## src/rtl/attention_score_scheduler_if.sv

```systemverilog
// rtl/attention_score_scheduler_if.sv - bus between the scheduler and the shared coincidence detector
// The scheduler is the master: it drives phases, fired flags and the latch strobe.
interface attention_score_scheduler_if;
  logic [7:0] cd_phase_a;
  logic [7:0] cd_phase_b;
  logic       cd_fired_a;
  logic       cd_fired_b;
  logic       cd_cycle_start;
  logic [7:0] cd_relevance;
  logic       cd_coincident;

  modport master (
    output cd_phase_a, cd_phase_b, cd_fired_a, cd_fired_b, cd_cycle_start,
    input  cd_relevance, cd_coincident
  );

  modport slave (
    input  cd_phase_a, cd_phase_b, cd_fired_a, cd_fired_b, cd_cycle_start,
    output cd_relevance, cd_coincident
  );
endinterface

```

## src/rtl/attention_score_scheduler.sv

```systemverilog
// rtl/attention_score_scheduler.sv - scores N_KEYS keys against one query on a shared detector
// Each key takes an ISSUE/CAPTURE pair; inputs are snapshotted at start so they may change freely.
module attention_score_scheduler #(
  parameter int N_KEYS = 8,
  parameter int IDX_W  = $clog2(N_KEYS)
) (
  input  logic                     clk,
  input  logic                     rst_n,
  input  logic                     start,
  input  logic                     abort,
  input  logic [7:0]               query_phase,
  input  logic                     query_fired,
  input  logic [8*N_KEYS-1:0]      key_phase_flat,
  input  logic [N_KEYS-1:0]        key_fired,
  attention_score_scheduler_if.master cd,
  output logic                     busy,
  output logic                     done,
  output logic [8*N_KEYS-1:0]      score_flat,
  output logic [N_KEYS-1:0]        coinc_mask,
  output logic [IDX_W-1:0]         best_idx,
  output logic [7:0]               best_score,
  output logic                     best_valid
);

  localparam logic [1:0] S_IDLE    = 2'd0;
  localparam logic [1:0] S_ISSUE   = 2'd1;
  localparam logic [1:0] S_CAPTURE = 2'd2;
  localparam logic [1:0] S_DONE    = 2'd3;
  localparam logic [IDX_W-1:0] LAST_IDX = IDX_W'(N_KEYS - 1);

  logic [1:0]              state_q,  state_d;
  logic [IDX_W-1:0]        idx_q,    idx_d;
  logic [7:0]              qph_q,    qph_d;
  logic                    qf_q,     qf_d;
  logic [8*N_KEYS-1:0]     kph_q,    kph_d;
  logic [N_KEYS-1:0]       kf_q,     kf_d;
  logic [7:0]              pa_q,     pa_d;
  logic [7:0]              pb_q,     pb_d;
  logic                    fa_q,     fa_d;
  logic                    fb_q,     fb_d;
  logic [8*N_KEYS-1:0]     score_q,  score_d;
  logic [N_KEYS-1:0]       coinc_q,  coinc_d;
  logic [IDX_W-1:0]        bidx_q,   bidx_d;
  logic [7:0]              bscore_q, bscore_d;
  logic                    bvalid_q, bvalid_d;
  logic [IDX_W-1:0]        idx_nx;

  assign idx_nx = idx_q + 1'b1;

  always_comb begin
    state_d  = state_q;
    idx_d    = idx_q;
    qph_d    = qph_q;
    qf_d     = qf_q;
    kph_d    = kph_q;
    kf_d     = kf_q;
    pa_d     = pa_q;
    pb_d     = pb_q;
    fa_d     = fa_q;
    fb_d     = fb_q;
    score_d  = score_q;
    coinc_d  = coinc_q;
    bidx_d   = bidx_q;
    bscore_d = bscore_q;
    bvalid_d = bvalid_q;
    case (state_q)
      S_IDLE: begin
        if (start) begin
          qph_d    = query_phase;
          qf_d     = query_fired;
          kph_d    = key_phase_flat;
          kf_d     = key_fired;
          pa_d     = query_phase;
          fa_d     = query_fired;
          pb_d     = key_phase_flat[7:0];
          fb_d     = key_fired[0];
          score_d  = '0;
          coinc_d  = '0;
          bidx_d   = '0;
          bscore_d = '0;
          bvalid_d = 1'b0;
          idx_d    = '0;
          state_d  = S_ISSUE;
        end
      end
      S_ISSUE: begin
        state_d = abort ? S_IDLE : S_CAPTURE;
      end
      S_CAPTURE: begin
        // abort pre-empts both the capture and the move to DONE
        if (abort) begin
          state_d = S_IDLE;
        end else begin
          score_d[{idx_q, 3'b000} +: 8] = cd.cd_relevance;
          coinc_d[idx_q]                = cd.cd_coincident;
          if (cd.cd_relevance > bscore_q) begin
            bscore_d = cd.cd_relevance;
            bidx_d   = idx_q;
          end
          if (idx_q == LAST_IDX) begin
            bvalid_d = (bscore_d != 8'd0);
            state_d  = S_DONE;
          end else begin
            idx_d   = idx_nx;
            pb_d    = kph_q[{idx_nx, 3'b000} +: 8];
            fb_d    = kf_q[idx_nx];
            state_d = S_ISSUE;
          end
        end
      end
      default: begin
        state_d = S_IDLE;
      end
    endcase
  end

  always_ff @(posedge clk or negedge rst_n) begin
    if (!rst_n) begin
      state_q  <= S_IDLE;
      idx_q    <= '0;
      qph_q    <= '0;
      qf_q     <= 1'b0;
      kph_q    <= '0;
      kf_q     <= '0;
      pa_q     <= '0;
      pb_q     <= '0;
      fa_q     <= 1'b0;
      fb_q     <= 1'b0;
      score_q  <= '0;
      coinc_q  <= '0;
      bidx_q   <= '0;
      bscore_q <= '0;
      bvalid_q <= 1'b0;
    end else begin
      state_q  <= state_d;
      idx_q    <= idx_d;
      qph_q    <= qph_d;
      qf_q     <= qf_d;
      kph_q    <= kph_d;
      kf_q     <= kf_d;
      pa_q     <= pa_d;
      pb_q     <= pb_d;
      fa_q     <= fa_d;
      fb_q     <= fb_d;
      score_q  <= score_d;
      coinc_q  <= coinc_d;
      bidx_q   <= bidx_d;
      bscore_q <= bscore_d;
      bvalid_q <= bvalid_d;
    end
  end

  assign cd.cd_phase_a     = pa_q;
  assign cd.cd_phase_b     = pb_q;
  assign cd.cd_fired_a     = fa_q;
  assign cd.cd_fired_b     = fb_q;
  assign cd.cd_cycle_start = (state_q == S_ISSUE);

  assign busy       = (state_q != S_IDLE);
  assign done       = (state_q == S_DONE);
  assign score_flat = score_q;
  assign coinc_mask = coinc_q;
  assign best_idx   = bidx_q;
  assign best_score = bscore_q;
  assign best_valid = bvalid_q;

endmodule

```

## src/flat_wrapper.sv

```systemverilog
// flat-port wrapper written by rule: the top's interface ports become plain ports
module attention_score_scheduler_flat 
#(
  parameter int N_KEYS = 8,
  parameter int IDX_W  = $clog2(N_KEYS)
)
  (clk, rst_n, start, abort, query_phase, query_fired, key_phase_flat, key_fired, busy, done, score_flat, coinc_mask, best_idx, best_score, best_valid, cd_cd_phase_a, cd_cd_phase_b, cd_cd_fired_a, cd_cd_fired_b, cd_cd_cycle_start, cd_cd_relevance, cd_cd_coincident);
  attention_score_scheduler_if cd_i ();
  input  logic clk;
  input  logic rst_n;
  input  logic start;
  input  logic abort;
  input  logic [7:0] query_phase;
  input  logic query_fired;
  input  logic [8*N_KEYS-1:0] key_phase_flat;
  input  logic [N_KEYS-1:0] key_fired;
  output logic busy;
  output logic done;
  output logic [8*N_KEYS-1:0] score_flat;
  output logic [N_KEYS-1:0] coinc_mask;
  output logic [IDX_W-1:0] best_idx;
  output logic [7:0] best_score;
  output logic best_valid;
  output wire logic [$bits(cd_i.cd_phase_a)-1:0] cd_cd_phase_a;
  output wire logic [$bits(cd_i.cd_phase_b)-1:0] cd_cd_phase_b;
  output wire logic [$bits(cd_i.cd_fired_a)-1:0] cd_cd_fired_a;
  output wire logic [$bits(cd_i.cd_fired_b)-1:0] cd_cd_fired_b;
  output wire logic [$bits(cd_i.cd_cycle_start)-1:0] cd_cd_cycle_start;
  input wire logic [$bits(cd_i.cd_relevance)-1:0] cd_cd_relevance;
  input wire logic [$bits(cd_i.cd_coincident)-1:0] cd_cd_coincident;
  assign cd_cd_phase_a = cd_i.cd_phase_a;
  assign cd_cd_phase_b = cd_i.cd_phase_b;
  assign cd_cd_fired_a = cd_i.cd_fired_a;
  assign cd_cd_fired_b = cd_i.cd_fired_b;
  assign cd_cd_cycle_start = cd_i.cd_cycle_start;
  assign cd_i.cd_relevance = cd_cd_relevance;
  assign cd_i.cd_coincident = cd_cd_coincident;
  attention_score_scheduler #(.N_KEYS(N_KEYS), .IDX_W(IDX_W)) u_core (.clk(clk), .rst_n(rst_n), .start(start), .abort(abort), .query_phase(query_phase), .query_fired(query_fired), .key_phase_flat(key_phase_flat), .key_fired(key_fired), .cd(cd_i), .busy(busy), .done(done), .score_flat(score_flat), .coinc_mask(coinc_mask), .best_idx(best_idx), .best_score(best_score), .best_valid(best_valid));
endmodule
```

## config.mk

```make
export PLATFORM = asap7
export DESIGN_NAME = attention_score_scheduler_flat
export DESIGN_NICKNAME = d
export VERILOG_FILES = /design/src/rtl/attention_score_scheduler_if.sv /design/src/rtl/attention_score_scheduler.sv /design/src/flat_wrapper.sv
export SDC_FILE = /design/constraint.sdc
export NUM_CORES = 1
export LEC_CHECK = 0
export ABC_AREA = 0
export BUFFER_PORTS_ARGS = -buffer_cell BUFx2_ASAP7_75t_R
export CAP_MARGIN = 20
export CORE_MARGIN = 3
export CORE_UTILIZATION = 51
export CORNER = BC
export CTS_CLUSTER_SIZE = 12
export DETAILED_ROUTE_END_ITERATION = 7
export GPL_TIMING_DRIVEN = 1
export PLACE_DENSITY = 0.79
export SLEW_MARGIN = 20
export SYNTH_ARGS = -nofsm -noshare
export SYNTH_HDL_FRONTEND = slang
export SYNTH_SLANG_ARGS = --single-unit
```

## constraint.sdc

```tcl
# times in ps, capacitances in fF
create_clock -name clk -period 230 [get_ports clk]
set_input_delay 11.5 -clock clk [delete_from_list [all_inputs] [get_ports clk]]
set_output_delay 11.5 -clock clk [all_outputs]
set_load 2 [all_outputs]
```

## asap7_excerpts/config.mk

```make
# Excerpt of asap7/config.mk
# A value set with ?= is a default, which the design's own settings replace.
export DONT_USE_CELLS          = *x1p*_ASAP7* *xp*_ASAP7*
export DONT_USE_CELLS          += SDF* ICG*
export PLACE_DENSITY ?= 0.60
export MIN_ROUTING_LAYER       ?= M2
export MIN_CLK_ROUTING_LAYER   ?= M4
export MAX_ROUTING_LAYER       ?= M7
```

## asap7_excerpts/tech.lef

```lef
# Excerpt of asap7/lef/asap7_tech_1x_201209.lef
LAYER M2
  TYPE ROUTING ;
  DIRECTION HORIZONTAL ;
  WIDTH 0.018 ;
  PITCH 0.045 0.036 ;
END M2
LAYER M3
  TYPE ROUTING ;
  DIRECTION VERTICAL ;
  PITCH 0.036 ;
  WIDTH 0.018 ;
END M3
LAYER M4
  TYPE ROUTING ;
  DIRECTION HORIZONTAL ;
  PITCH 0.048 ;
  WIDTH 0.024 ;
END M4
LAYER M5
  TYPE ROUTING ;
  DIRECTION VERTICAL ;
  PITCH 0.048 ;
  WIDTH 0.024 ;
END M5
LAYER M6
  TYPE ROUTING ;
  DIRECTION HORIZONTAL ;
  PITCH 0.064 ;
  WIDTH 0.032 ;
END M6
LAYER M7
  TYPE ROUTING ;
  DIRECTION VERTICAL ;
  PITCH 0.064 ;
  WIDTH 0.032 ;
  TYPE ROUTING ;
  DIRECTION VERTICAL ;
END M7
# Excerpt of asap7/lef/asap7sc7p5t_28_R_1x_220121a.lef
SITE asap7sc7p5t
  CLASS CORE ;
  SIZE 0.054 BY 0.270 ;
END asap7sc7p5t
```

## asap7_excerpts/setRC.tcl

```tcl
# Excerpt of asap7/setRC.tcl
# Resistance in kohm and capacitance in fF, per um of wire. Final timing uses extracted values instead.
set_layer_rc -layer M2 -resistance 4.62311E-02 -capacitance 1.84542E-01
set_layer_rc -layer M3 -resistance 3.63251E-02 -capacitance 1.53955E-01
set_layer_rc -layer M4 -resistance 2.03083E-02 -capacitance 1.89434E-01
set_layer_rc -layer M5 -resistance 1.93005E-02 -capacitance 1.71593E-01
set_layer_rc -layer M6 -resistance 1.18619E-02 -capacitance 1.76146E-01
set_layer_rc -layer M7 -resistance 1.25311E-02 -capacitance 1.47030E-01
set_wire_rc -signal -resistance 3.23151E-02 -capacitance 1.73323E-01
set_wire_rc -clock -resistance 5.13971E-02 -capacitance 1.44549E-01
```

## asap7_excerpts/cells.lib

```liberty
/* Excerpt of the cell library that the flow read, with its values unchanged. It holds, for a
   selection of cell families, the type with the most total area after synthesis of run 1. Some
   cells of the worst setup path after synthesis of run 1 are included. Some of that path's arcs
   have their delay table, in full. Of an arc's conditions, only those that set its delay on the
   path are kept. All files have the units and conditions of the first. Other cells, attributes and
   tables are omitted. */
/* asap7/lib/NLDM/asap7sc7p5t_AO_RVT_FF_nldm_211120.lib.gz */
library (asap7sc7p5t_AO_RVT_FF_nldm_211120) {
  delay_model : table_lookup;
  capacitive_load_unit (1,ff);
  leakage_power_unit : "1pW";
  time_unit : "1ps";
  voltage_unit : "1V";
  nom_temperature : 0;
  nom_voltage : 0.77;
  operating_conditions (PVT_0P77V_0C) {
    process : 1;
    temperature : 0;
    voltage : 0.77;
  }
  cell (AO21x1_ASAP7_75t_R) {
    area : 0.08748;
    leakage_power () {
      value : 82.0151;
    }
    pin (Y) {
      direction : output;
      function : "(A1 * A2) + (B)";
      max_capacitance : 46.08;
    }
    pin (A1) {
      direction : input;
      capacitance : 0.620008;
      rise_capacitance : 0.620008;
      fall_capacitance : 0.611597;
    }
    pin (A2) {
      direction : input;
      capacitance : 0.634173;
      rise_capacitance : 0.634173;
      fall_capacitance : 0.634001;
    }
    pin (B) {
      direction : input;
      capacitance : 0.634463;
      rise_capacitance : 0.626818;
      fall_capacitance : 0.634463;
    }
  }
}
/* asap7/lib/NLDM/asap7sc7p5t_INVBUF_RVT_FF_nldm_220122.lib.gz */
library (asap7sc7p5t_INVBUF_RVT_FF_nldm_211120) {
  cell (INVx1_ASAP7_75t_R) {
    area : 0.04374;
    leakage_power () {
      value : 32.6162;
    }
    pin (Y) {
      direction : output;
      function : "!A";
      max_capacitance : 46.08;
    }
    pin (A) {
      direction : input;
      capacitance : 0.683716;
      rise_capacitance : 0.683678;
      fall_capacitance : 0.683716;
    }
  }
}
/* asap7/lib/NLDM/asap7sc7p5t_OA_RVT_FF_nldm_211120.lib.gz */
library (asap7sc7p5t_OA_RVT_FF_nldm_211120) {
  lu_table_template (delay_template_7x7_x1) {
    variable_1 : input_net_transition;
    variable_2 : total_output_net_capacitance;
  }
  cell (OA21x2_ASAP7_75t_R) {
    area : 0.10206;
    pin (Y) {
      direction : output;
      function : "(A1 * B) + (A2 * B)";
      max_capacitance : 92.16;
      timing () {
        related_pin : "B";
        timing_sense : positive_unate;
        timing_type : combinational;
        when : "(A1 * !A2)";
        cell_rise (delay_template_7x7_x1) {
          index_1 ("5, 10, 20, 40, 80, 160, 320");
          index_2 ("1.44, 2.88, 5.76, 11.52, 23.04, 46.08, 92.16");
          values ( \
            "16.2206, 18.7715, 23.1502, 31.1067, 46.4611, 76.8978, 137.659", \
            "17.1387, 19.688, 24.067, 32.0298, 47.3849, 77.8255, 138.587", \
            "18.9316, 21.4773, 25.8598, 33.8223, 49.1643, 79.6105, 140.368", \
            "21.713, 24.3251, 28.7729, 36.8195, 52.1936, 82.6403, 143.418", \
            "25.7161, 28.3808, 32.8934, 40.9589, 56.4464, 86.9932, 147.727", \
            "31.0501, 33.8855, 38.5195, 46.6284, 62.1785, 92.6434, 153.608", \
            "37.5161, 40.666, 45.6937, 54.1401, 69.7116, 100.244, 161.192" \
          );
        }
      }
    }
    pin (A1) {
      direction : input;
      capacitance : 0.618357;
      rise_capacitance : 0.61012;
      fall_capacitance : 0.618357;
    }
    pin (A2) {
      direction : input;
      capacitance : 0.64849;
      rise_capacitance : 0.64849;
      fall_capacitance : 0.648421;
    }
    pin (B) {
      direction : input;
      capacitance : 0.636321;
      rise_capacitance : 0.636321;
      fall_capacitance : 0.629252;
    }
  }
  cell (OAI21x1_ASAP7_75t_R) {
    area : 0.11664;
    leakage_power () {
      value : 91.5746;
    }
    pin (Y) {
      direction : output;
      function : "(!A1 * !A2) + (!B)";
      max_capacitance : 46.08;
    }
    pin (A1) {
      direction : input;
      capacitance : 1.23921;
      rise_capacitance : 1.23921;
      fall_capacitance : 1.22492;
    }
    pin (A2) {
      direction : input;
      capacitance : 1.07892;
      rise_capacitance : 1.07761;
      fall_capacitance : 1.07892;
    }
    pin (B) {
      direction : input;
      capacitance : 1.37889;
      rise_capacitance : 1.37827;
      fall_capacitance : 1.37889;
    }
  }
}
/* asap7/lib/NLDM/asap7sc7p5t_SIMPLE_RVT_FF_nldm_211120.lib.gz */
library (asap7sc7p5t_SIMPLE_RVT_FF_nldm_250407) {
  lu_table_template (delay_template_7x7) {
    variable_1 : input_net_transition;
    variable_2 : total_output_net_capacitance;
  }
  cell (NOR2x1_ASAP7_75t_R) {
    area : 0.08748;
    cell_leakage_power : 45.8729;
    leakage_power () {
      value : 45.8729;
    }
    pin (Y) {
      direction : output;
      function : "(!A * !B)";
      max_capacitance : 46.08;
    }
    pin (A) {
      direction : input;
      capacitance : 1.08944;
      rise_capacitance : 1.05275;
      fall_capacitance : 1.08944;
    }
    pin (B) {
      direction : input;
      capacitance : 1.10419;
      rise_capacitance : 1.10419;
      fall_capacitance : 1.10223;
    }
  }
  cell (OR4x1_ASAP7_75t_R) {
    area : 0.10206;
    pin (Y) {
      direction : output;
      function : "(A) + (B) + (C) + (D)";
      max_capacitance : 46.08;
      timing () {
        related_pin : "D";
        timing_sense : positive_unate;
        timing_type : combinational;
        cell_fall (delay_template_7x7) {
          index_1 ("5, 10, 20, 40, 80, 160, 320");
          index_2 ("0.72, 1.44, 2.88, 5.76, 11.52, 23.04, 46.08");
          values ( \
            "25.4774, 28.3551, 33.0621, 40.9857, 55.1036, 82.0395, 135.341", \
            "26.2724, 29.148, 33.85, 41.7729, 55.8902, 82.8226, 136.125", \
            "27.7786, 30.6621, 35.3639, 43.2724, 57.4055, 84.3501, 137.654", \
            "30.1552, 33.0999, 37.8695, 45.8455, 59.9948, 86.9274, 140.229", \
            "33.5614, 36.5843, 41.473, 49.6212, 63.9987, 91.0379, 144.367", \
            "39.403, 42.5948, 47.7187, 56.1561, 70.6351, 97.8213, 151.307", \
            "50.4451, 53.9127, 59.4377, 68.282, 83.3181, 110.779, 164.325" \
          );
        }
      }
    }
    pin (A) {
      direction : input;
      capacitance : 0.65693;
      rise_capacitance : 0.65693;
      fall_capacitance : 0.65538;
    }
    pin (B) {
      direction : input;
      capacitance : 0.613645;
      rise_capacitance : 0.602144;
      fall_capacitance : 0.613645;
    }
    pin (C) {
      direction : input;
      capacitance : 0.612334;
      rise_capacitance : 0.599666;
      fall_capacitance : 0.612334;
    }
    pin (D) {
      direction : input;
      capacitance : 0.630443;
      rise_capacitance : 0.61667;
      fall_capacitance : 0.630443;
    }
  }
}
/* asap7/lib/NLDM/asap7sc7p5t_SEQ_RVT_FF_nldm_220123.lib */
library (asap7sc7p5t_SEQ_RVT_FF_nldm_220123) {
  cell (DFFASRHQNx1_ASAP7_75t_R) {
    area : 0.37908;
    leakage_power () {
      value : 190.671;
    }
    pin (QN) {
      direction : output;
      function : "IQN";
      max_capacitance : 46.08;
    }
    pin (CLK) {
      direction : input;
      capacitance : 0.503152;
      rise_capacitance : 0.503152;
      fall_capacitance : 0.502958;
    }
    pin (D) {
      direction : input;
      capacitance : 0.623429;
      rise_capacitance : 0.623429;
      fall_capacitance : 0.620511;
    }
    pin (RESETN) {
      direction : input;
      capacitance : 0.802909;
      rise_capacitance : 0.802909;
      fall_capacitance : 0.800303;
    }
    pin (SETN) {
      direction : input;
      capacitance : 1.16446;
      rise_capacitance : 1.16211;
      fall_capacitance : 1.16446;
    }
    ff (IQN,IQNN) {
      clear : "!SETN";
      clocked_on : "CLK";
      next_state : "!D";
      preset : "!RESETN";
    }
  }
}
```

# Cells and area after synthesis of run 1, for the excerpt's cell types
[synth_cells_by_type] cell_type="DFFASRHQNx1" count=179 area_um2=67.855
[synth_cells_by_type] cell_type="AO21x1" count=107 area_um2=9.360
[synth_cells_by_type] cell_type="NOR2x1" count=91 area_um2=7.961
[synth_cells_by_type] cell_type="OAI21x1" count=61 area_um2=7.115
[synth_cells_by_type] cell_type="INVx1" count=144 area_um2=6.299
[synth_cells_by_type] cell_type="OA21x2" count=21 area_um2=2.143
[synth_cells_by_type] cell_type="OR4x1" count=1 area_um2=0.102
[synth_cells_by_type] cell_type="other types (30)" count=308 area_um2=29.845
[synth_cells_by_type] cell_type="total" count=912 area_um2=130.681

# Cell delays on the worst setup path before layout of run 1
# No wires, ideal clock.
[synth_launch] path_type="flip-flop to flip-flop" launch_clk_at_ps=0.0
[synth_arcs] cell_type="DFFASRHQNx1" pins="CLK to QN" edges="rise to fall" input_transition_ps=0.0 load_cap_fF=4.68 arc_delay_ps=51.2
[synth_arcs] cell_type="INVx1" pins="A to Y" edges="fall to rise" input_transition_ps=35.4 load_cap_fF=2.85 arc_delay_ps=20.1
[synth_arcs] cell_type="AND3x1" pins="A to Y" edges="rise to rise" input_transition_ps=25.2 load_cap_fF=3.87 arc_delay_ps=30.6
[synth_arcs] cell_type="NOR2x2" pins="B to Y" edges="rise to fall" input_transition_ps=27.3 load_cap_fF=6.98 arc_delay_ps=18.9
[synth_arcs] cell_type="OR4x1" pins="D to Y" edges="fall to fall" input_transition_ps=23.5 load_cap_fF=0.69 arc_delay_ps=28.1
[synth_arcs] cell_type="BUFx3" pins="A to Y" edges="fall to fall" input_transition_ps=9.9 load_cap_fF=12.12 arc_delay_ps=23.4
[synth_arcs] cell_type="BUFx4f" pins="A to Y" edges="fall to fall" input_transition_ps=22.9 load_cap_fF=6.97 arc_delay_ps=21.2
[synth_arcs] cell_type="OAI21x1" pins="B to Y" edges="fall to rise" input_transition_ps=12.4 load_cap_fF=0.64 arc_delay_ps=6.0
[synth_arcs] cell_type="OA21x2" pins="B to Y" edges="rise to rise" input_transition_ps=13.6 load_cap_fF=0.62 arc_delay_ps=16.3
[synth_path_end] arrival_time_ps=215.8 t_required_ps=215.4 setup_slack_ps=-0.5

==> tab_implementation.tex, run 1 <==
\begin{tabular}{lr}
\hline
Metric & Value \\
\hline
\multicolumn{2}{l}{\textbf{Die}} \\
\quad Ports placed on the boundary & 199 \\
\quad Site Rows & 58 \\
\quad Floorplan Core Area & 249 sq um \\
\quad Die outline area & 484 sq um \\
\quad Die width & 22.0 um \\
\quad Overall die height & 22.0 um \\
\quad Initial Util & 52.4\% \\
\multicolumn{2}{l}{\textbf{Route}} \\
\quad Antenna-violating nets left & 0 \\
\quad Via Count & 11458 \\
\quad DRC marker count from the first detailed-route iteration & 286 \\
\quad Via density per instance & 6.46 \\
\quad Remaining design rule violation count & 0 \\
\quad Post-DR wirelength/cell & 2.26 um \\
\quad Length of the first detailed-routing pass in iterations & 4 \\
\quad Drt total wl & 4.02 mm \\
\multicolumn{2}{l}{\textbf{Worst setup path}} \\
\quad Req. time, crit path & 279 ps \\
\quad Critical Path Max Stage Delay & 53 ps \\
\quad Terminus of the critical flop-to-flop path & u\_core.cd.cd\_phase\_a[7] \\
\quad Flop2flop setup slack & -1 ps \\
\quad CP startpoint kind & flip-flop \\
\quad Cell Chain, Critical Path & AND3x4 -> BUFx6f -> NOR2x1 -> AO21x1 -> BUFx2 \\
\quad Worst setup path endpoint & u\_core.cd.cd\_phase\_a[7] \\
\quad Length in cells of the worst reg-to-reg path & 5 \\
\quad Top delay family on crit path & simple AND/OR/NAND/NOR gates \\
\quad CP Data Arrival Time & 280 ps \\
\quad Critical path fanouts, max & 86 \\
\quad Critical Path Start & u\_core.state\_q[0] \\
\quad Total buffers and inverters traversed by the critical path & 2 \\
\quad Stages on worst setup path & 5 \\
\quad Category of the critical setup timing path & reg -> reg \\
\quad Cell with the largest stage delay on the worst path & DFFASRHQNx1\_ASAP7\_75t\_R \\
\quad Crit end category & flip-flop \\
\quad Startpoint of the worst-slack reg-to-reg timing path & u\_core.state\_q[0] \\
\multicolumn{2}{l}{\textbf{STA}} \\
\quad Clock Skews & 7.68 ps \\
\quad Post-layout worst setup margin & -1.23 ps \\
\quad Final worst path period share & 101\% \\
\quad Slew of the pin with the lowest slew margin & 197 ps \\
\quad Worst slew slack as a fraction of its limit & 38.6\% \\
\quad Summed negative setup slack over all endpoints & -1.30 ps \\
\quad F\_max & 4320 MHz \\
\quad Post-route minimum period & 231 ps \\
\quad Total setup violations reported at the end of the flow & 2 \\
\quad Final Hold Vio Count & 0 \\
\quad Total count of max-transition violations in the final report & 0 \\
\multicolumn{2}{l}{\textbf{Global route}} \\
\quad Global-route usage over all layers & 9.34\% \\
\quad GR Util M4 & 4.65\% \\
\quad Vias in the first global route & 10250 \\
\quad Maximum number of pins on one net before global-route repair & 88 \\
\quad Most utilized layer in the global route result & M3 \\
\quad M2 track utilization from global routing & 18.7\% \\
\quad Total grt overflow & 0 \\
\quad Global-route wire length before repair & 5.74 mm \\
\quad Routing usage on M3 & 19.4\% \\
\multicolumn{2}{l}{\textbf{Finish}} \\
\quad Final design utilization & 75.5\% \\
\quad P\&R area growth vs syn & 44.1\% \\
\quad Layout cell share with drive strength beyond 1 & 43.6\% \\
\quad Final instance area & 188 sq um \\
\quad Register cell area after layout & 67.9 sq um \\
\quad Filler-free cell count of the finished design & 1775 \\
\quad Final nets & 1740 \\
\quad Number of inserted diodes & 0 \\
\quad Count of filler cells inserted in the layout & 1114 \\
\quad Area of combinational cells with multiple inputs & 51.8 sq um \\
\multicolumn{2}{l}{\textbf{Placed design}} \\
\quad Pre-CTS WS & 9.16 ps \\
\quad Post-placement cell count & 1377 \\
\quad Weighted congestion reported at the end of routability-driven placement & 0.562 \\
\quad Final HPWL from detailed placement & 2.63 mm \\
\quad Post-Place Cell Area & 155 sq um \\
\quad Count of input and output buffers & 198 \\
\multicolumn{2}{l}{\textbf{Clock tree}} \\
\quad Clock tree buffer depth & 2 \\
\quad Number of clock sinks & 179 \\
\quad Number of clock buffers inserted by TritonCTS & 17 \\
\quad Insertion delay to the later sink of the worst-skew pair & 67 ps \\
\quad Root Buffer Master & BUFx4\_ASAP7\_75t\_R \\
\quad Max H-tree Level & 4 \\
\quad Clock transition time at the flip-flop clock pins of the worst setup and hold paths & 18 ps \\
\quad CTS tree & done \\
\multicolumn{2}{l}{\textbf{Logic synthesis}} \\
\quad Fraction of synthesized cell area taken by the top area cell type & 51.9\% \\
\quad Post-synth design cell area & 131 sq um \\
\quad Area fraction in compound gates after synthesis & 20.2\% \\
\quad Number of cells produced by synthesis & 912 \\
\quad Number of warnings issued by yosys & 1 \\
\quad Adder-cell area share of the yosys netlist & 0.100\% \\
\quad Predominant post-synthesis flop cell & DFFASRHQNx1\_ASAP7\_75t\_R \\
\quad Avg Cell Area, Syn & 0.143 sq um \\
\quad Async set or reset register ratio after synthesis & 100\% \\
\quad Commonest cells in the netlist & DFFASRHQNx1\_ASAP7\_75t\_R, INVx1\_ASAP7\_75t\_R, AO21x1\_ASAP7\_75t\_R \\
\quad Most numerous cell in the Yosys netlist & DFFASRHQNx1\_ASAP7\_75t\_R \\
\quad Register bit total from synthesis & 179 \\
\quad Proportion of synthesized chip area in sequential cells & 51.9\% \\
\quad Biggest area consumer among synthesized cells & DFFASRHQNx1\_ASAP7\_75t\_R \\
\quad Largest cells by area after synthesis & DFFASRHQNx1\_ASAP7\_75t\_R, AO21x1\_ASAP7\_75t\_R, NOR2x1\_ASAP7\_75t\_R, OAI21x1\_ASAP7\_75t\_R, INVx1\_ASAP7\_75t\_R \\
\quad Parity-gate share of the synthesized area counting xor and xnor cells & 1.13\% \\
\quad Largest family of logic cells by synthesized area & compound AO/OA/AOI/OAI gates \\
\quad Area share of and/or/nand/nor cells after synthesis & 18.1\% \\
\quad Number of different library cells in the post-synthesis netlist & 37 \\
\multicolumn{2}{l}{\textbf{Run status}} \\
\quad Outcome & finished, violations left \\
\quad Violated checks & negative setup slack \\
\multicolumn{2}{l}{\textbf{Power and ir drop}} \\
\quad Switch share & 37.1\% \\
\quad Pwr dens & 19000 nW/um\^{}2 \\
\quad Sequential share of power & 34.3\% \\
\quad Relative contribution of the clock network to total power & 28.6\% \\
\quad Worst IR Drop VDD & 7.38 mV \\
\quad Leak pwr & 92.2 nW \\
\quad Share of total power in combinational logic & 37.1\% \\
\quad Sw Pwr & 0.00133 W \\
\quad Pint & 0.00225 W \\
\multicolumn{2}{l}{\textbf{Hold path}} \\
\quad Classification of the worst-slack hold path & in -> reg \\
\multicolumn{2}{l}{\textbf{Job}} \\
\quad \# Max-Cap Violations & 0 \\
\hline
\end{tabular}
[flip-flops by register name (all words and copies together) (netlist names)]
signal                count
u_core.best_score         8
u_core.cd.cd_fired_b      1
u_core.kf_q               8
u_core.coinc_mask         8
u_core.cd.cd_phase_b      8
u_core.idx_q              3
u_core.cd.cd_phase_a      8
u_core.state_q            2
u_core.best_idx           3
u_core.best_valid         1
u_core.score_flat        64
u_core.kph_q             64
u_core.cd.cd_fired_a      1
[area by class of cell]
cell class / instances / area share [%]
clock buffer: 17 / 1.79
clock inverter: 15 / 1.68
inverter: 145 / 3.38
multi-input combinational: 527 / 27.5
sequential: 179 / 36.0
tap: 116 / 1.80
tie: 179 / 4.16
timing repair buffer: 597 / 23.6
[cell usage in the layout (no fill, tap or decap), types with 4 or more instances in the layout]
cell type | Yosys | layout
OR3x1_ASAP7_75t_R | 72 | 72
NAND2x1_ASAP7_75t_R | 52 | 52
AND4x1_ASAP7_75t_R | 4 | 4
BUFx2_ASAP7_75t_R | 51 | 560
BUFx10_ASAP7_75t_R | 0 | 16
OAI22x1_ASAP7_75t_R | 5 | 5
AO32x1_ASAP7_75t_R | 8 | 8
AND2x2_ASAP7_75t_R | 17 | 17
OA21x2_ASAP7_75t_R | 21 | 21
AND3x1_ASAP7_75t_R | 15 | 13
OR2x2_ASAP7_75t_R | 8 | 8
INVx1_ASAP7_75t_R | 144 | 144
AO22x1_ASAP7_75t_R | 8 | 8
NOR2x1_ASAP7_75t_R | 91 | 91
INVx5_ASAP7_75t_R | 0 | 7
TIEHIx1_ASAP7_75t_R | 1 | 179
BUFx6f_ASAP7_75t_R | 3 | 7
XOR2x2_ASAP7_75t_R | 5 | 5
DFFASRHQNx1_ASAP7_75t_R | 179 | 179
BUFx3_ASAP7_75t_R | 4 | 29
OA211x2_ASAP7_75t_R | 29 | 29
AO21x1_ASAP7_75t_R | 107 | 107
OAI21x1_ASAP7_75t_R | 61 | 61
[worst min-delay path by stage]
stage / from / endpoint / slack, ps / cells past startpoint
3_3_place_gp: rst_n / u_core.score_flat[21] / 26 / 1
4_1_cts: cd_cd_coincident / u_core.coinc_mask[2] / -10 / 3
3_5_place_dp: rst_n / u_core.score_flat[21] / 26 / 1
2_1_floorplan: rst_n / u_core.best_idx[0] / -5 / 0
5_1_grt: query_phase[0] / u_core.cd.cd_phase_a[0] / 0.9 / 6
6_report: query_phase[0] / u_core.cd.cd_phase_a[0] / 1 / 6
[power groups by stage]
stage / logic, W / clock network (W) / registers [W]
after global routing: 0.00138 / 0.00106 / 0.00124
after global placement: 0.00104 / 0 / 0.00124
final: 0.00133 / 0.00103 / 0.00123
after floorplan: 0.000841 / 0 / 0.00122
after CTS: 0.00126 / 0.00102 / 0.00122
after detailed placement: 0.00104 / 0 / 0.00124
[metal layers]
layer	wire length, um	share of wire (%)
M7	0	0
M6	0	0
M5	171	4.3
M4	605	15
M3	2050	51
M2	1190	30
[stage by stage]
stage / power, W / hold WS [ps]
floorplan: 0.00206 / -5.40
global placement: 0.00228 / 25.8
detailed placement: 0.00229 / 25.7
CTS: 0.00350 / -10.2
global route: 0.00367 / 0.916
finish: 0.00358 / 1.24
[logic make-up (layout without fill, tap and decap cells)]
logic type | after synthesis | in the layout
fa+ha+maj | 1 | 1
compound gates | 250 | 250
flops | 179 | 179
xor+xnor | 9 | 9
buf+inv | 205 | 774
simple gates | 267 | 267
other cells | 1 | 179
[what timing repair did]
item | in CTS | in global routing
hold buffers | 283 | 80
setup buffers | 0 | 3
setup endpoints to repair | 0 | 32
endpoints found under the hold margin | 188 | 93
gates resized for setup | 0 | 1
[worst min-delay path, stage by stage]
cell	delay, ps
BUFx2_ASAP7_75t_R	10
BUFx2_ASAP7_75t_R	12
BUFx2_ASAP7_75t_R	12
BUFx2_ASAP7_75t_R	12
AO21x1_ASAP7_75t_R	14
BUFx2_ASAP7_75t_R	13
Power figures use the tool's default switching activity.
==> run 2: changes to the inputs <==
==> constraint.sdc (replaced) <==
# times in ps, capacitances in fF
create_clock -name clk -period 230 [get_ports clk]
set_input_delay 46 -clock clk [delete_from_list [all_inputs] [get_ports clk]]
set_output_delay 46 -clock clk [all_outputs]
set_load 2 [all_outputs]
==> tab_implementation.tex, run 2 (synthesis gave the netlist of run 1 again) <==
\begin{tabular}{lr}
\hline
Metric & Value \\
\hline
\multicolumn{2}{l}{\textbf{Run status}} \\
\quad Outcome & finished clean \\
\multicolumn{2}{l}{\textbf{Worst setup path}} \\
\quad CP Data Arrival Time & 273 ps \\
\quad Category of the critical setup timing path & reg -> reg \\
\quad Cell with the largest stage delay on the worst path & DFFASRHQNx1\_ASAP7\_75t\_R \\
\quad Critical Path Max Stage Delay & 43 ps \\
\quad Cell Chain, Critical Path & BUFx3 -> AND3x4 -> BUFx6f -> BUFx24 -> OR3x1 -> OAI21x1 \\
\quad Crit end category & flip-flop \\
\quad Critical path fanouts, max & 56 \\
\quad CP startpoint kind & flip-flop \\
\quad Req. time, crit path & 278 ps \\
\multicolumn{2}{l}{\textbf{Finish}} \\
\quad Layout cell share with drive strength beyond 1 & 32.7\% \\
\quad Count of filler cells inserted in the layout & 1268 \\
\quad P\&R area growth vs syn & 30.0\% \\
\quad Number of inserted diodes & 0 \\
\quad Final nets & 1471 \\
\quad Most common library cell in the layout ignoring fill and taps & BUFx2\_ASAP7\_75t\_R \\
\quad Register cell area after layout & 67.9 sq um \\
\quad Commonest cells after routing, fill and taps aside & BUFx2\_ASAP7\_75t\_R, DFFASRHQNx1\_ASAP7\_75t\_R, TIEHIx1\_ASAP7\_75t\_R, INVx1\_ASAP7\_75t\_R, AO21x1\_ASAP7\_75t\_R \\
\quad Area of combinational cells with multiple inputs & 51.8 sq um \\
\multicolumn{2}{l}{\textbf{Job}} \\
\quad \# Max-Cap Violations & 0 \\
\multicolumn{2}{l}{\textbf{Die}} \\
\quad Floorplan Core Area & 249 sq um \\
\quad Initial Util & 52.4\% \\
\quad Die width & 22.0 um \\
\quad Die outline area & 484 sq um \\
\quad Overall die height & 22.0 um \\
\quad Site Rows & 58 \\
\quad Ports placed on the boundary & 199 \\
\multicolumn{2}{l}{\textbf{STA}} \\
\quad Final Hold Vio Count & 0 \\
\quad Total setup violations reported at the end of the flow & 0 \\
\quad Slew of the pin with the lowest slew margin & 137 ps \\
\quad Clock Skews & 5.43 ps \\
\quad Summed negative setup slack over all endpoints & 0 ps \\
\quad RSZ-0062 raised after global routing & false \\
\quad Worst slew slack as a fraction of its limit & 57.2\% \\
\quad F\_max & 4440 MHz \\
\quad Post-route minimum period & 225 ps \\
\quad Final worst path period share & 97.9\% \\
\quad Total count of max-transition violations in the final report & 0 \\
\multicolumn{2}{l}{\textbf{Placed design}} \\
\quad Weighted congestion reported at the end of routability-driven placement & 0.555 \\
\quad Final HPWL from detailed placement & 2.69 mm \\
\quad Count of input and output buffers & 198 \\
\multicolumn{2}{l}{\textbf{Global route}} \\
\quad Maximum number of pins on one net before global-route repair & 113 \\
\quad Vias in the first global route & 9262 \\
\quad Global-route wire length before repair & 5.28 mm \\
\quad Total grt overflow & 0 \\
\quad Global-route usage over all layers & 8.63\% \\
\multicolumn{2}{l}{\textbf{Route}} \\
\quad DRC marker count from the first detailed-route iteration & 339 \\
\quad Drt total wl & 3.56 mm \\
\quad Via Count & 10189 \\
\quad Antenna-violating nets left & 0 \\
\quad Amount of wire on M4 after detailed routing & 539 um \\
\quad M3 Wirelength & 1.76 mm \\
\quad Remaining design rule violation count & 0 \\
\quad Routed length on M2 & 1.12 mm \\
\quad Length of the first detailed-routing pass in iterations & 4 \\
\quad Post-DR wirelength/cell & 2.37 um \\
\quad Via density per instance & 6.77 \\
\multicolumn{2}{l}{\textbf{Power and ir drop}} \\
\quad Pwr dens & 19900 nW/um\^{}2 \\
\quad Leak pwr & 81.9 nW \\
\quad Overall Power & 0.00338 W \\
\quad Worst IR Drop VDD & 8.50 mV \\
\multicolumn{2}{l}{\textbf{Hold path}} \\
\quad Classification of the worst-slack hold path & in -> reg \\
\multicolumn{2}{l}{\textbf{Clock tree}} \\
\quad Clock tree buffer depth & 2 \\
\quad Clock transition time at the flip-flop clock pins of the worst setup and hold paths & 16 ps \\
\quad Insertion delay to the later sink of the worst-skew pair & 65 ps \\
\quad Root Buffer Master & BUFx4\_ASAP7\_75t\_R \\
\quad Max H-tree Level & 4 \\
\quad CTS tree & done \\
\quad Number of clock sinks & 179 \\
\quad Number of clock buffers inserted by TritonCTS & 17 \\
\hline
\end{tabular}
==> run 2: cell types whose count changed in the layout (fill, tap and decap cells not counted), sizes merged <==
cell	delta
INV	-2
BUF	-267
==> run 2: area by class of cell <==
type / count / area share [%]
multi-input combinational: 527 / 30.5
sequential: 179 / 39.9
clock buffer: 19 / 2.26
timing repair buffer: 328 / 15.2
inverter: 145 / 3.75
tie: 179 / 4.61
clock inverter: 13 / 1.73
tap: 116 / 1.99
==> run 2: worst max-delay path, delay by kind of cell (launching register included) <==
| kind | cells | cell delay (ps) |
|---|---|---|
| flip-flops | 1 | 43 |
| AND/OR/NAND/NOR | 2 | 61 |
| buffers and inverters | 3 | 63 |
| AO/OA/AOI/OAI | 1 | 7 |
==> run 2: worst paths after layout <==
check / endpoint / slack (ps) / startpoint / depth (start not counted)
worst min-delay path: u_core.kph_q[38] / 4 / key_phase_flat[38] / 3
max in group asynchronous: u_core.state_q[1] / 147 / rst_n / 3
worst max register to register: u_core.score_flat[11] / 5 / u_core.state_q[0] / 6
min in group asynchronous: u_core.score_flat[16] / 6 / rst_n / 2
worst min register to register: u_core.score_flat[60] / 38 / u_core.score_flat[60] / 1
worst max-delay path: u_core.score_flat[11] / 5 / u_core.state_q[0] / 6
==> run 2: where the power goes <==
part	internal, W	switching (W)
clock network	0.000522	0.000521
registers	0.00108	0.000143
logic	0.000553	0.000565
total	0.00215	0.00123
==> run 2: metrics by stage <==
stage / cell area (sq um) / hold slack, ps / cells / utilization [%] / worst slack (ps)
finish: 170 / 4.40 / 1506 / 68.1 / 4.82
global route: 170 / 2.36 / 1506 / 68.1 / 0.462
CTS: 169 / 1.12 / 1503 / 67.9 / 8.08
detailed placement: 156 / 38.2 / 1387 / 62.7 / 3.49
global placement: 156 / 38.0 / 1387 / 62.7 / 5.24
floorplan: 138 / 29.1 / 1090 / - / 3.06
==> run 2: what timing repair did <==
| item | 4_1_cts | 5_1_grt |
|---|---|---|
| endpoints found under the hold margin | 85 | 1 |
| hold buffers | 82 | 1 |
| setup buffers | 2 | 1 |
| pin swaps | 0 | 1 |
| gates cloned | 0 | 1 |
| resized for setup | 0 | 2 |
| setup endpoints to repair | 1 | 32 |
==> run 2: routing by layer <==
metal	share of wire, %	vias up	global-route usage [%]
M2	31	5546	17.8
M3	49	779	17.6
M7	0	-	0
M5	4.2	2	2.37
M4	15	138	4.33
M1	-	3724	-
M6	0	0	0
